### config.mk
export PLATFORM = asap7
export DESIGN_NAME = prbs15_pattern_gen
export DESIGN_NICKNAME = d
export VERILOG_FILES = /design/src/rtl/prbs_pkg.sv /design/src/rtl/prbs15_lfsr8.sv /design/src/rtl/prbs15_pattern_gen.sv
export SDC_FILE = /design/constraint.sdc
export NUM_CORES = 1
export LEC_CHECK = 0
export ABC_AREA = 1
export BUFFER_PORTS_ARGS = -buffer_cell BUFx2_ASAP7_75t_R
export CORE_MARGIN = 2
export CORE_UTILIZATION = 30
export CORNER = TC
export CTS_CLUSTER_SIZE = 20
export DETAILED_ROUTE_END_ITERATION = 6
export GPL_ROUTABILITY_DRIVEN = 0
export GPL_TIMING_DRIVEN = 0
export PLACE_DENSITY = 0.6
export SYNTH_ARGS = -nofsm -noshare
export SYNTH_HDL_FRONTEND = slang
export SYNTH_SLANG_ARGS = --single-unit
### constraint.sdc
# times in ps, capacitances in fF
create_clock -name clk -period 340 [get_ports clk]
set_clock_uncertainty 10 [all_clocks]
set_input_delay 85 -clock clk [delete_from_list [all_inputs] [get_ports clk]]
set_output_delay 85 -clock clk [all_outputs]
set_load 10 [all_outputs]
### src/rtl/prbs_pkg.sv
// prbs_pkg: shared FSM state type, LFSR taps, default seed and byte-index width
// for the PRBS-15 pattern generator (optional error injection: PRBS_ERR_INJ_EN).
package prbs_pkg;

  typedef enum logic [1:0] {
    IDLE = 2'd0,
    PAT  = 2'd1,
    PRBS = 2'd2,
    FIN  = 2'd3
  } state_t;

  // Feedback taps of x^15 + x^14 + 1 (state bits 14 and 13)
  localparam int TAP_HI = 14;
  localparam int TAP_LO = 13;

  // Any non-zero value works; all-ones is the conventional PRBS-15 start point
  localparam logic [14:0] DEFAULT_SEED = 15'h7FFF;

  // Pattern word is four bytes, so two bits select the byte
  localparam int IDX_W = 2;

  // Single LFSR step: feedback enters at bit 0, everything shifts toward the MSB
  function automatic logic [14:0] lfsrStep(input logic [14:0] s);
    return {s[13:0], s[TAP_HI] ^ s[TAP_LO]};
  endfunction

endpackage

### src/rtl/prbs15_lfsr8.sv
// prbs15_lfsr8: PRBS-15 LFSR that advances a whole byte (eight steps) at a time.
// byte_out always shows the byte the next advance will produce.
module prbs15_lfsr8
  import prbs_pkg::*;
(
  input  logic        clk,
  input  logic        rst,
  input  logic        load,
  input  logic [14:0] seed,
  input  logic        adv,
  output logic [7:0]  byte_out
);

  logic [14:0] r_state;
  logic [14:0] w_next;
  logic [7:0]  w_byte;

  // Unrolled eight steps; the first feedback bit ends up in the byte MSB
  always_comb begin
    w_next = r_state;
    w_byte = 8'h00;
    for (int i = 0; i < 8; i++) begin
      w_byte = {w_byte[6:0], w_next[TAP_HI] ^ w_next[TAP_LO]};
      w_next = lfsrStep(w_next);
    end
  end

  // Reset and load restart from the seed; adv moves the state one byte ahead
  always_ff @(posedge clk) begin
    if (rst || load) begin
      r_state <= seed;
    end else if (adv) begin
      r_state <= w_next;
    end
  end

  assign byte_out = w_byte;

endmodule

### src/rtl/prbs15_pattern_gen.sv
// prbs15_pattern_gen: emits a 32-bit user pattern n_reps times (MSB byte first),
// then prbs_len bytes of PRBS-15, over a valid/ready byte stream.
// Optional macro PRBS_ERR_INJ_EN adds err_inj, which flips bit 0 of one PRBS byte.
module prbs15_pattern_gen
  import prbs_pkg::*;
#(
  parameter logic [14:0] SEED  = DEFAULT_SEED,
  parameter int          REP_W = 8,
  parameter int          LEN_W = 16
) (
  input  logic             clk,
  input  logic             rst,
  input  logic             start,
  input  logic [31:0]      pattern_in,
  input  logic [REP_W-1:0] n_reps,
  input  logic [LEN_W-1:0] prbs_len,
`ifdef PRBS_ERR_INJ_EN
  input  logic             err_inj,
`endif
  input  logic             out_ready,
  output logic [7:0]       data_out,
  output logic             data_valid,
  output logic             busy,
  output logic             done
);

  state_t           r_state;
  logic [31:0]      r_pattern;
  logic [REP_W-1:0] r_nReps;
  logic [REP_W-1:0] r_repCnt;
  logic [LEN_W-1:0] r_prbsLen;
  logic [LEN_W-1:0] r_byteCnt;
  logic [IDX_W-1:0] r_byteIdx;
  logic             r_dataValid;
  logic             r_busy;
  logic             r_done;

  logic             w_xfer;
  logic             w_startAcc;
  logic             w_lfsrAdv;
  logic [REP_W-1:0] w_repNext;
  logic [LEN_W-1:0] w_byteNext;
  logic [7:0]       w_lfsrByte;
  logic [7:0]       w_errMask;
  logic [7:0]       w_dataOut;

  assign w_xfer     = r_dataValid && out_ready;
  assign w_startAcc = (r_state == IDLE) && start;
  assign w_lfsrAdv  = (r_state == PRBS) && w_xfer;
  assign w_repNext  = r_repCnt + REP_W'(1);
  assign w_byteNext = r_byteCnt + LEN_W'(1);

  prbs15_lfsr8 u_lfsr (
    .clk      (clk),
    .rst      (rst),
    .load     (w_startAcc),
    .seed     (SEED),
    .adv      (w_lfsrAdv),
    .byte_out (w_lfsrByte)
  );

  // Run sequencer: latches the request, walks pattern and PRBS phases on transfers, pulses done
  always_ff @(posedge clk) begin
    if (rst) begin
      r_state     <= IDLE;
      r_pattern   <= '0;
      r_nReps     <= '0;
      r_prbsLen   <= '0;
      r_repCnt    <= '0;
      r_byteCnt   <= '0;
      r_byteIdx   <= '0;
      r_dataValid <= 1'b0;
      r_busy      <= 1'b0;
      r_done      <= 1'b0;
    end else begin
      case (r_state)
        IDLE: begin
          r_done <= 1'b0;
          if (start) begin
            r_pattern <= pattern_in;
            r_nReps   <= n_reps;
            r_prbsLen <= prbs_len;
            r_repCnt  <= '0;
            r_byteCnt <= '0;
            r_byteIdx <= '0;
            if (n_reps != '0) begin
              r_state     <= PAT;
              r_dataValid <= 1'b1;
              r_busy      <= 1'b1;
            end else if (prbs_len != '0) begin
              r_state     <= PRBS;
              r_dataValid <= 1'b1;
              r_busy      <= 1'b1;
            end else begin
              r_state     <= FIN;
              r_dataValid <= 1'b0;
              r_busy      <= 1'b0;
              r_done      <= 1'b1;
            end
          end
        end
        PAT: begin
          if (w_xfer) begin
            r_byteIdx <= r_byteIdx + IDX_W'(1);
            if (r_byteIdx == IDX_W'(3)) begin
              r_repCnt <= w_repNext;
              if (w_repNext == r_nReps) begin
                if (r_prbsLen != '0) begin
                  r_state <= PRBS;
                end else begin
                  r_state     <= FIN;
                  r_dataValid <= 1'b0;
                  r_busy      <= 1'b0;
                  r_done      <= 1'b1;
                end
              end
            end
          end
        end
        PRBS: begin
          if (w_xfer) begin
            r_byteCnt <= w_byteNext;
            if (w_byteNext == r_prbsLen) begin
              r_state     <= FIN;
              r_dataValid <= 1'b0;
              r_busy      <= 1'b0;
              r_done      <= 1'b1;
            end
          end
        end
        FIN: begin
          r_state     <= IDLE;
          r_dataValid <= 1'b0;
          r_busy      <= 1'b0;
          r_done      <= 1'b0;
        end
        default: begin
          r_state     <= IDLE;
          r_dataValid <= 1'b0;
          r_busy      <= 1'b0;
          r_done      <= 1'b0;
        end
      endcase
    end
  end

`ifdef PRBS_ERR_INJ_EN
  logic r_errArmed;

  // Sticky injection request: armed by err_inj, consumed by the next PRBS transfer, dropped by a new run
  always_ff @(posedge clk) begin
    if (rst || w_startAcc) begin
      r_errArmed <= 1'b0;
    end else if (err_inj) begin
      r_errArmed <= 1'b1;
    end else if (w_lfsrAdv) begin
      r_errArmed <= 1'b0;
    end
  end

  assign w_errMask = {7'b0, r_errArmed};
`else
  assign w_errMask = 8'h00;
`endif

  // Output byte follows registered state only, so it holds steady while the consumer stalls
  always_comb begin
    w_dataOut = 8'h00;
    case (r_state)
      PAT: begin
        case (r_byteIdx)
          2'd0:    w_dataOut = r_pattern[31:24];
          2'd1:    w_dataOut = r_pattern[23:16];
          2'd2:    w_dataOut = r_pattern[15:8];
          default: w_dataOut = r_pattern[7:0];
        endcase
      end
      PRBS:    w_dataOut = w_lfsrByte ^ w_errMask;
      default: w_dataOut = 8'h00;
    endcase
  end

  assign data_out   = w_dataOut;
  assign data_valid = r_dataValid;
  assign busy       = r_busy;
  assign done       = r_done;

endmodule

### asap7_excerpts/config.mk
# Some lines of asap7/config.mk
# The design's config.mk overrides what is set with ?=.
export DONT_USE_CELLS          = *x1p*_ASAP7* *xp*_ASAP7*
export DONT_USE_CELLS          += SDF* ICG*
export MIN_ROUTING_LAYER       ?= M2
export MIN_CLK_ROUTING_LAYER   ?= M4
export MAX_ROUTING_LAYER       ?= M7
### asap7_excerpts/tech.lef
# Some lines of asap7/lef/asap7_tech_1x_201209.lef
LAYER M1
  TYPE ROUTING ;
  DIRECTION VERTICAL ;
  PITCH 0.036 ;
  WIDTH 0.018 ;
END M1
LAYER M2
  TYPE ROUTING ;
  DIRECTION HORIZONTAL ;
  WIDTH 0.018 ;
  PITCH 0.045 0.036 ;
END M2
LAYER M3
  TYPE ROUTING ;
  DIRECTION VERTICAL ;
  PITCH 0.036 ;
  WIDTH 0.018 ;
END M3
LAYER M4
  TYPE ROUTING ;
  DIRECTION HORIZONTAL ;
  PITCH 0.048 ;
  WIDTH 0.024 ;
END M4
LAYER M5
  TYPE ROUTING ;
  DIRECTION VERTICAL ;
  PITCH 0.048 ;
  WIDTH 0.024 ;
END M5
LAYER M6
  TYPE ROUTING ;
  DIRECTION HORIZONTAL ;
  PITCH 0.064 ;
  WIDTH 0.032 ;
END M6
LAYER M7
  TYPE ROUTING ;
  DIRECTION VERTICAL ;
  PITCH 0.064 ;
  WIDTH 0.032 ;
  TYPE ROUTING ;
  DIRECTION VERTICAL ;
END M7
# Some lines of asap7/lef/asap7sc7p5t_28_R_1x_220121a.lef
SITE asap7sc7p5t
  CLASS CORE ;
  SIZE 0.054 BY 0.270 ;
END asap7sc7p5t
### asap7_excerpts/setRC.tcl
# Some lines of asap7/setRC.tcl
# Resistance in kohm and capacitance in fF, per um of wire. Final timing uses extracted values instead.
set_layer_rc -layer M2 -resistance 4.62311E-02 -capacitance 1.84542E-01
set_layer_rc -layer M3 -resistance 3.63251E-02 -capacitance 1.53955E-01
set_layer_rc -layer M4 -resistance 2.03083E-02 -capacitance 1.89434E-01
set_layer_rc -layer M5 -resistance 1.93005E-02 -capacitance 1.71593E-01
set_layer_rc -layer M6 -resistance 1.18619E-02 -capacitance 1.76146E-01
set_layer_rc -layer M7 -resistance 1.25311E-02 -capacitance 1.47030E-01
set_wire_rc -signal -resistance 3.23151E-02 -capacitance 1.73323E-01
set_wire_rc -clock -resistance 5.13971E-02 -capacitance 1.44549E-01
### asap7_excerpts/cells.lib
/* Excerpt of the cell library that the flow read, with its values unchanged. Cells: for some kinds
   of gate, the type with the most instances after synthesis. It also covers part of the worst setup
   path after synthesis. Delay tables are given for some arcs of that path, cut to the rows and
   columns near its slews and loads. Of an arc's conditions, only those that set its delay on the
   path are kept. The other tables are samples, cut to their first index points. Units and nominal
   conditions, the same in each file, are given once. Other cells, attributes and tables are
   omitted. */
/* asap7/lib/NLDM/asap7sc7p5t_AO_RVT_TT_nldm_211120.lib.gz */
library (asap7sc7p5t_AO_RVT_TT_nldm_211120) {
  delay_model : table_lookup;
  capacitive_load_unit (1,ff);
  leakage_power_unit : "1pW";
  time_unit : "1ps";
  voltage_unit : "1V";
  nom_temperature : 25;
  nom_voltage : 0.7;
  operating_conditions (PVT_0P7V_25C) {
    process : 1;
    temperature : 25;
    voltage : 0.7;
  }
  lu_table_template (delay_template_7x7_x1) {
    variable_1 : input_net_transition;
    variable_2 : total_output_net_capacitance;
  }
  cell (AO21x2_ASAP7_75t_R) {
    area : 0.10206;
    pin (Y) {
      direction : output;
      function : "(A1 * A2) + (B)";
      timing () {
        related_pin : "A1";
        timing_sense : positive_unate;
        timing_type : combinational;
        cell_fall (delay_template_7x7_x1) {
          index_1 ("10, 20, 40");
          index_2 ("1.44, 2.88");
          values ( \
            "25.6917, 29.1681", \
            "28.9825, 32.4551", \
            "35.1656, 38.66" \
          );
        }
      }
    }
    pin (A1) {
      direction : input;
      capacitance : 0.556339;
    }
    pin (A2) {
      direction : input;
      capacitance : 0.5718;
    }
    pin (B) {
      direction : input;
      capacitance : 0.572446;
    }
  }
}
/* asap7/lib/NLDM/asap7sc7p5t_INVBUF_RVT_TT_nldm_220122.lib.gz */
library (asap7sc7p5t_INVBUF_RVT_TT_nldm_211120) {
  cell (INVx1_ASAP7_75t_R) {
    area : 0.04374;
    leakage_power () {
      value : 51.1588;
    }
    pin (Y) {
      direction : output;
      function : "!A";
    }
    pin (A) {
      direction : input;
      capacitance : 0.619928;
    }
  }
}
/* asap7/lib/NLDM/asap7sc7p5t_OA_RVT_TT_nldm_211120.lib.gz */
library (asap7sc7p5t_OA_RVT_TT_nldm_211120) {
  power_lut_template (power_template_7x7_x1) {
    variable_1 : input_transition_time;
    variable_2 : total_output_net_capacitance;
  }
  cell (OA21x2_ASAP7_75t_R) {
    area : 0.10206;
    leakage_power () {
      value : 177.822;
    }
    pin (Y) {
      direction : output;
      function : "(A1 * B) + (A2 * B)";
      internal_power () {
        related_pin : "B";
        when : "(!A1 * A2)";
        rise_power (power_template_7x7_x1) {
          index_1 ("5, 10, 20");
          index_2 ("1.44, 2.88, 5.76");
          values ( \
            "0.171632, 0.179926, 0.188341", \
            "0.167973, 0.176017, 0.184647", \
            "0.163838, 0.167562, 0.176935" \
          );
        }
      }
    }
    pin (A1) {
      direction : input;
      capacitance : 0.554684;
    }
    pin (A2) {
      direction : input;
      capacitance : 0.584891;
    }
    pin (B) {
      direction : input;
      capacitance : 0.572654;
    }
  }
}
/* asap7/lib/NLDM/asap7sc7p5t_SEQ_RVT_TT_nldm_220123.lib */
library (asap7sc7p5t_SEQ_RVT_TT_nldm_220123) {
  power_lut_template (passive_power_template_7x1) {
    variable_1 : input_transition_time;
  }
  cell (DFFHQNx1_ASAP7_75t_R) {
    area : 0.2916;
    leakage_power () {
      value : 229.737;
    }
    pin (QN) {
      direction : output;
      function : "IQN";
    }
    pin (CLK) {
      direction : input;
      capacitance : 0.474736;
      internal_power () {
        when : "(!D * !QN)";
        fall_power (passive_power_template_7x1) {
          index_1 ("5, 10");
          values ( \
            "0.573837, 0.570405" \
          );
        }
      }
    }
    pin (D) {
      direction : input;
      capacitance : 0.558822;
    }
    ff (IQN,IQNN) {
      clocked_on : "CLK";
      next_state : "!D";
    }
  }
}
/* asap7/lib/NLDM/asap7sc7p5t_SIMPLE_RVT_TT_nldm_211120.lib.gz */
library (asap7sc7p5t_SIMPLE_RVT_TT_nldm_211120) {
  lu_table_template (delay_template_7x7_x1) {
    variable_1 : input_net_transition;
    variable_2 : total_output_net_capacitance;
  }
  cell (NAND2x2_ASAP7_75t_R) {
    area : 0.1458;
    pin (Y) {
      direction : output;
      function : "(!A) + (!B)";
      timing () {
        related_pin : "A";
        timing_sense : negative_unate;
        timing_type : combinational;
        cell_rise (delay_template_7x7_x1) {
          index_1 ("20, 40, 80");
          index_2 ("1.44, 2.88, 5.76");
          values ( \
            "15.6461, 18.69, 24.5359", \
            "21.1904, 25.2834, 32.0861", \
            "28.903, 34.6813, 43.8463" \
          );
        }
      }
    }
    pin (A) {
      direction : input;
      capacitance : 1.92205;
    }
    pin (B) {
      direction : input;
      capacitance : 2.03952;
    }
  }
  cell (NOR2x1_ASAP7_75t_R) {
    area : 0.08748;
    pin (Y) {
      direction : output;
      function : "(!A * !B)";
      timing () {
        related_pin : "B";
        timing_sense : negative_unate;
        timing_type : combinational;
        cell_fall (delay_template_7x7_x1) {
          index_1 ("10, 20, 40");
          index_2 ("0.72, 1.44, 2.88, 5.76");
          values ( \
            "9.06089, 11.5417, 16.4448, 25.7787", \
            "11.6821, 14.8341, 19.867, 29.299", \
            "15.2783, 19.5744, 26.2043, 36.3938" \
          );
        }
      }
    }
    pin (A) {
      direction : input;
      capacitance : 1.00136;
    }
    pin (B) {
      direction : input;
      capacitance : 1.01718;
    }
  }
  cell (XOR2x2_ASAP7_75t_R) {
    area : 0.16038;
    pin (Y) {
      direction : output;
      function : "(A * !B) + (!A * B)";
      timing () {
        related_pin : "A";
        timing_sense : negative_unate;
        timing_type : combinational;
        when : "B";
        cell_rise (delay_template_7x7_x1) {
          index_1 ("10, 20");
          index_2 ("1.44, 2.88, 5.76");
          values ( \
            "33.7981, 37.603, 44.1245", \
            "37.0541, 40.8184, 47.3287" \
          );
        }
      }
    }
    pin (A) {
      direction : input;
      capacitance : 0.920837;
    }
    pin (B) {
      direction : input;
      capacitance : 0.972031;
    }
  }
}
Yosys cells after proc, flatten, opt, wreduce, memory -nomap -nowiden --
Index checks and enable logic that the tools add are counted.
Word-level totals: register bits 101, input port bits 60, output and inout port bits 11, logic and storage cells 96
Cells by class: add/subtract/negate cells 3, equal/unequal tests 15, muxes and demuxes 42, bitwise gates (word level) 8, reduce and logical (&&, ||, !) cells 18
Operator list (number):
- 16-bit two-way mux | 2
- 16-bit one-hot mux with 2 select lines | 1
- 8-bit one-hot mux with 2 select lines | 2
- 16-bit nonzero test | 2
- 8-bit two-way mux | 3
- 8-bit one-hot mux with 3 select lines | 1
- 1-bit two-way mux | 20
- 2-bit two-way mux | 9
- 16-bit by 1-bit adder with 16-bit output (second input constant) | 1
- 16-bit == test | 1
- 2-bit inequality test (second input constant) | 6
- 6-bit AND reduction | 2
- 8-bit by 1-bit adder with 8-bit output (second input constant) | 1
- 2-bit == test (second input constant) | 4
- 8-bit == test | 1
- 1-bit one-hot mux with 4 select lines | 2
- 2-bit one-hot mux with 4 select lines | 1
- 8-bit nonzero test | 1
- 1-bit bitwise XOR | 8
- 7-bit AND reduction | 1
- 3-bit AND reduction | 2
- 2-bit by 1-bit == test with 1-bit output (second input constant) | 2
- 2-bit logical NOT | 2
- 2-bit one-hot mux with 2 select lines | 1
- other kinds (7) | 10

Longest topological paths before layout --
depth in word-level cells 6, gate-level depth with buffers 15, depth with buffers taken out 14

Cells and area by module --
From an unflattened synthesis, not the netlist that was laid out.
Second synthesis, totals: cells, all modules 761, area, all modules 92.758 µm²
Modules (own cells, without submodules):
- prbs15_pattern_gen | instances 1, cells each 650, area an instance 77.493 µm², sequential area each 25.078 µm²
- prbs15_lfsr8 | instances 1, cells each 111, area an instance 15.265 µm², sequential area each 4.374 µm²

Worst setup path before layout --
No wires, ideal clock.
path kind register to register, start point register r_byteCnt[5], end point register r_state[0], library setup time 18.9 ps, arrival 339.8 ps, required time 311.1 ps, path slack -28.7 ps, cell stages (with the launch flop) 14, path buffers 0, period minus slack after synthesis 368.7 ps, cell sequence DFFHQNx1 > NOR2x1 > NAND2x2 > NOR2x2 > AOI21x1 > NOR2x1 > XOR2x2 > NAND2x2 > NOR2x1 > NAND2x1 > OAI21x1 > NAND3x2 > AO21x2 > NOR2x2
On the way: cells in the longest elaborated chain, start to end 4
Ends and longest elaborated chain:
- start, declared | RTL line prbs15_pattern_gen.sv:32 | logic [LEN_W-1:0] r_byteCnt;
- start signal, assigned | RTL line prbs15_pattern_gen.sv:122 | r_byteCnt <= w_byteNext;
- 16-bit by 1-bit adder with 16-bit output | RTL line prbs15_pattern_gen.sv:51 | assign w_byteNext = r_byteCnt + LEN_W'(1);
- 16-bit == test | RTL line prbs15_pattern_gen.sv:123 | if (w_byteNext == r_prbsLen) begin
- 2-bit by 1-bit inequality test with 1-bit output (no line)
- 6-bit AND reduction (no line)
- end signal, assigned | RTL line prbs15_pattern_gen.sv:65 | r_state <= IDLE;
- end signal, assigned | RTL line prbs15_pattern_gen.sv:124 | r_state <= FIN;
- end signal, assigned | RTL line prbs15_pattern_gen.sv:132 | r_state <= IDLE;
- end, declared | RTL line prbs15_pattern_gen.sv:27 | state_t r_state;
No other way between the ends. A chain may end at the register's enable or synchronous reset.

Final worst setup path --
start point register r_byteIdx[1], end point output data_out[7]
On the way: cells in the longest elaborated chain, start to end 3, elaborated cells on any way between the ends 5, classes of those cells eq/ne (2); mux (2); reduce/logical (1)
Ends and longest elaborated chain:
- start, declared | RTL line prbs15_pattern_gen.sv:33 | logic [IDX_W-1:0] r_byteIdx;
- start signal, assigned | RTL line prbs15_pattern_gen.sv:104 | r_byteIdx <= r_byteIdx + IDX_W'(1);
- 2-bit == test (tied with other cells) | RTL line prbs15_pattern_gen.sv:171 | case (r_byteIdx)
- 8-bit one-hot mux with 3 select lines * | RTL line prbs15_pattern_gen.sv:171
- 8-bit one-hot mux with 2 select lines * | RTL line prbs15_pattern_gen.sv:169 | case (r_state)
- end, declared | RTL line prbs15_pattern_gen.sv:21 | output logic [7:0] data_out,
Mark *: on every way between the ends. The rest lies on a longest branch, timed or not.

Cells and area after synthesis, for the excerpt's cell types --
Instances and area:
- OA21x2 | number 109, area of all instances 11.125 µm²
- INVx1 | number 106, area of all instances 4.636 µm²
- DFFHQNx1 | number 101, area of all instances 29.452 µm²
- NOR2x1 | number 78, area of all instances 6.823 µm²
- XOR2x2 | number 25, area of all instances 4.010 µm²
- NAND2x2 | number 9, area of all instances 1.312 µm²
- AO21x2 | number 1, area of all instances 0.102 µm²
- other types (26) | number 287, area of all instances 31.041 µm²
- all cells | number 716, area of all instances 88.501 µm²

Cell delays on the worst setup path before layout --
No wires, ideal clock.
Start of the path: path kind register to register, clock arrival at the launching flip-flop 0.0 ps
Arc by arc:
- DFFHQNx1 | arc CLK to QN, edge in and out rise to rise, slew at the input 0.0 ps, fanout 4, load capacitance 3.67 fF, cell delay 61.6 ps, output arrival 61.6 ps
- NOR2x1 | arc A to Y, edge in and out rise to fall, slew at the input 43.6 ps, fanout 4, load capacitance 5.12 fF, cell delay 36.7 ps, output arrival 98.3 ps
- NAND2x2 | arc A to Y, edge in and out fall to rise, slew at the input 44.8 ps, fanout 2, load capacitance 3.37 fF, cell delay 27.6 ps, output arrival 125.9 ps
- NOR2x2 | arc B to Y, edge in and out rise to fall, slew at the input 29.5 ps, fanout 6, load capacitance 9.26 fF, cell delay 29.0 ps, output arrival 154.9 ps
- AOI21x1 | arc A2 to Y, edge in and out fall to rise, slew at the input 39.5 ps, fanout 1, load capacitance 1.02 fF, cell delay 19.1 ps, output arrival 174.0 ps
- NOR2x1 | arc B to Y, edge in and out rise to fall, slew at the input 21.3 ps, fanout 2, load capacitance 1.47 fF, cell delay 15.2 ps, output arrival 189.3 ps
- XOR2x2 | arc A to Y, edge in and out fall to rise, slew at the input 16.8 ps, fanout 1, load capacitance 1.92 fF, cell delay 37.3 ps, output arrival 226.5 ps
- NAND2x2 | arc A to Y, edge in and out rise to fall, slew at the input 14.9 ps, fanout 2, load capacitance 2.33 fF, cell delay 11.0 ps, output arrival 237.6 ps
- NOR2x1 | arc B to Y, edge in and out fall to rise, slew at the input 15.0 ps, fanout 1, load capacitance 0.99 fF, cell delay 12.2 ps, output arrival 249.8 ps
- NAND2x1 | arc B to Y, edge in and out rise to fall, slew at the input 15.1 ps, fanout 1, load capacitance 1.10 fF, cell delay 10.5 ps, output arrival 260.3 ps
- OAI21x1 | arc A1 to Y, edge in and out fall to rise, slew at the input 12.2 ps, fanout 1, load capacitance 2.64 fF, cell delay 20.2 ps, output arrival 280.5 ps
- NAND3x2 | arc A to Y, edge in and out rise to fall, slew at the input 30.5 ps, fanout 5, load capacitance 4.55 fF, cell delay 18.6 ps, output arrival 299.1 ps
- AO21x2 | arc A1 to Y, edge in and out fall to fall, slew at the input 24.3 ps, fanout 1, load capacitance 2.04 fF, cell delay 31.8 ps, output arrival 330.8 ps
- NOR2x2 | arc B to Y, edge in and out fall to rise, slew at the input 13.9 ps, fanout 1, load capacitance 0.56 fF, cell delay 8.9 ps, output arrival 339.8 ps
End of the path: arrival 339.8 ps, required time 311.1 ps, path slack -28.7 ps

==> summary.txt <==
status = finished with violations
failing checks = setup timing
R2R setup slack = -36 ps
DP HPWL = 1.60 mm
Clock transition at path regs = 34 ps
PnR Total Power = 0.00131 W
Final period util = 1.18
CTS max path bufs = 2
Hold WC Path Type = in2reg
sequential element share of the synthesized area = 0.333
CP arrival = 307 ps
largest net degree at the start of global routing = 18
Die Ht = 21.2 um
Area contributors post-synth = DFFHQNx1, OA21x2, NOR2x1, INVx1, XOR2x2
DR vias = 6,369
P_leak = 96.0 nW
CTS tree = done
sw frac = 0.371
IO Pins = 71
Via density = 6.66
Final Hold Viols = 0
Slew headroom = 0.746
minimum clock period = 402 ps
Power Density = 12,600 mW/mm^2
Residual DRC = 0
final wirelength = 2.05 mm
initial core utilization = 0.304
crit-path cells = BUFx6f, INVx4, NOR2x2, AO221x1, AO21x1, AO22x2, BUFx6f
number of fill cells = 1,461
crit path max fanout = 8
RR Startpoint = r_byteCnt[2]
TritonCTS buffer count = 9
Die W = 21.2 um
critical path type = reg2out
row count = 63
Post-Syn Instances = 716
vias in the first global route = 5,800
share of the synthesized area in the top cell type = 0.333
share of layout cells above drive strength 1 = 0.431
Max Cap Violations = 0
DRT antenna net count = 0
first-pass GRT wire length = 3.13 mm
global route hottest layer = M2
ant diodes = 0
Worst R2R End = r_state[0]
Net Sw Power = 0.000486 W
core area = 291 um^2
Synth async-reset ratio = 0
M2 Use GR = 0.138
Synth top cells by count = OA21x2, INVx1, DFFHQNx1
CP Depth = 7
Final WS setup = -61.7 ps
DR iter-0 viols = 208
Startpoint Class = flip-flop
GRT Total Usage = 0.0545
RSZ-0062 raised after global routing = true
Hold-fix buffers, CTS = 0
Worst R2R Path Depth = 13
combinational share of power = 0.449
nets = 885
total die area = 448 um^2
Flop pwr share = 0.365
Net Count, Synth = 776
crit-path most repeated cell = BUFx6f
Tightest Pin Transition = 81.2 ps
routed length per instance = 2.14 um
Yosys cell types = 33
internal power = 0.000825 W
CP max stage delay = 66 ps
most numerous cell in the Yosys netlist = OA21x2
Worst-Skew Late Latency = 69 ps
total negative slack = -605 ps
mean area per synthesized cell = 0.124 um^2
clock power share = 0.187
Crit-path slowest cell = DFFHQNx1
Peak VDD IR = 3.85 mV
GR Util M4 = 0.0169
H-tree Lvls = 3
Hold Slack = 23.1 ps
Cell Area, Synth = 88.5 um^2
Crit path max-delay family = compound AO/OA/AOI/OAI gates
Main synth FF type = DFFHQNx1
top cell type by total area after synthesis = DFFHQNx1
Port Buf Inserts = 69
Worst setup startpoint = r_byteIdx[1]
Global Route M3 Usage = 0.0987
Worst Path Required = 245 ps
DRT Pass-1 Iters = 3
Slew Viols, Final = 0
fmax = 2490 MHz
crit path buf inv count = 3
grt ovf = 0
Crit. End Element = output pin
worst setup path end = data_out[7]
root buffer cell = BUFx4
Num Clock Sinks = 101
area delta synth->final = 17.2%
flops & latches, synth = 101
warnings from Yosys = 1
endpoints failing setup = 12
## per-stage QoR
step,util,cells,cell area [um^2],worst slack [ps]
floorplan,-,716,88.6,-15.9
global placement,0.334,911,97.3,-47.9
CTS,0.355,951,103,-63.0
global route,0.356,956,104,-72.6
detailed placement,0.334,911,97.3,-50.7
finish,0.356,956,104,-61.7
## flip-flops by register name (all words and copies together), names as in the netlist
name and count:
r_byteCnt 16, r_byteIdx 2, busy 1, r_repCnt 8, r_state 2, r_nReps 8, done 1, u_lfsr.r_state 15
r_pattern 32, r_prbsLen 16
## area by class of cell
class / count / area (um^2) / share of cell area
clock inverter: 4 / 0.787 / 0.00759
sequential: 101 / 29.5 / 0.284
clock buffer: 12 / 1.87 / 0.0180
multi-input combinational: 469 / 51.9 / 0.500
timing repair buffer: 98 / 8.15 / 0.0786
tap: 126 / 3.67 / 0.0354
inverter: 109 / 4.87 / 0.0470
buffer: 37 / 3.00 / 0.0290
## power groups by stage
| stage | Combinational [W] | Clock [W] | Sequential [W] |
|---|---|---|---|
| detailed placement | 0.000568 | 0 | 0.000494 |
| global route | 0.000617 | 0.000258 | 0.000481 |
| finish | 0.000588 | 0.000245 | 0.000478 |
| CTS | 0.000590 | 0.000250 | 0.000478 |
| floorplan | 0.000484 | 0 | 0.000490 |
| global placement | 0.000567 | 0 | 0.000494 |
## cell usage in the layout (no fill, tap or decap), types with 9 or more instances in the layout
master	instances
AND3x1	20
NOR2x2	11
AO21x1	18
NAND2x1	24
OR3x1	16
XOR2x2	25
BUFx4	9
AO32x1	13
BUFx2	94
INVx1	104
NAND3x1	14
OAI21x1	23
NOR3x1	12
AND2x2	27
BUFx3	30
NAND2x2	11
BUFx6f	12
AOI21x1	24
NOR2x1	74
DFFHQNx1	99
OA21x2	109
## what timing repair did
item,CTS,global route
endpoints found under the setup margin,12,21
hold endpoints to repair,0,0
resized for setup,45,1
gates cloned,1,0
pin swaps,28,12
setup buffers,23,5
## logic make-up (layout without fill, tap and decap cells)
kind of cell	after synthesis	after routing	synth area share
AND/OR/NAND/NOR	222	222	0.258
AO/OA/AOI/OAI	217	217	0.268
buffers and inverters	146	260	0.0863
flip-flops	101	101	0.333
XOR/XNOR	30	30	0.0549
## routing by layer
layer,vias to the layer above,routed length (um)
M3,266,898
M6,0,0
M7,-,0
M2,3482,959
M1,2586,-
M4,35,144
M5,0,44
## how the worst min path moves through the flow
stage                               end  slack [ps]  depth (start not counted)            from
after floorplan                    done          41                          1            done
after global placement             done          52                          1            done
after detailed placement           done          52                          1            done
after CTS                 r_pattern[23]          22                          2  pattern_in[23]
after global routing      r_pattern[29]          19                          2  pattern_in[29]
final                     r_pattern[16]          23                          2  pattern_in[16]
Note: power is estimated with default switching activity, not from simulation.
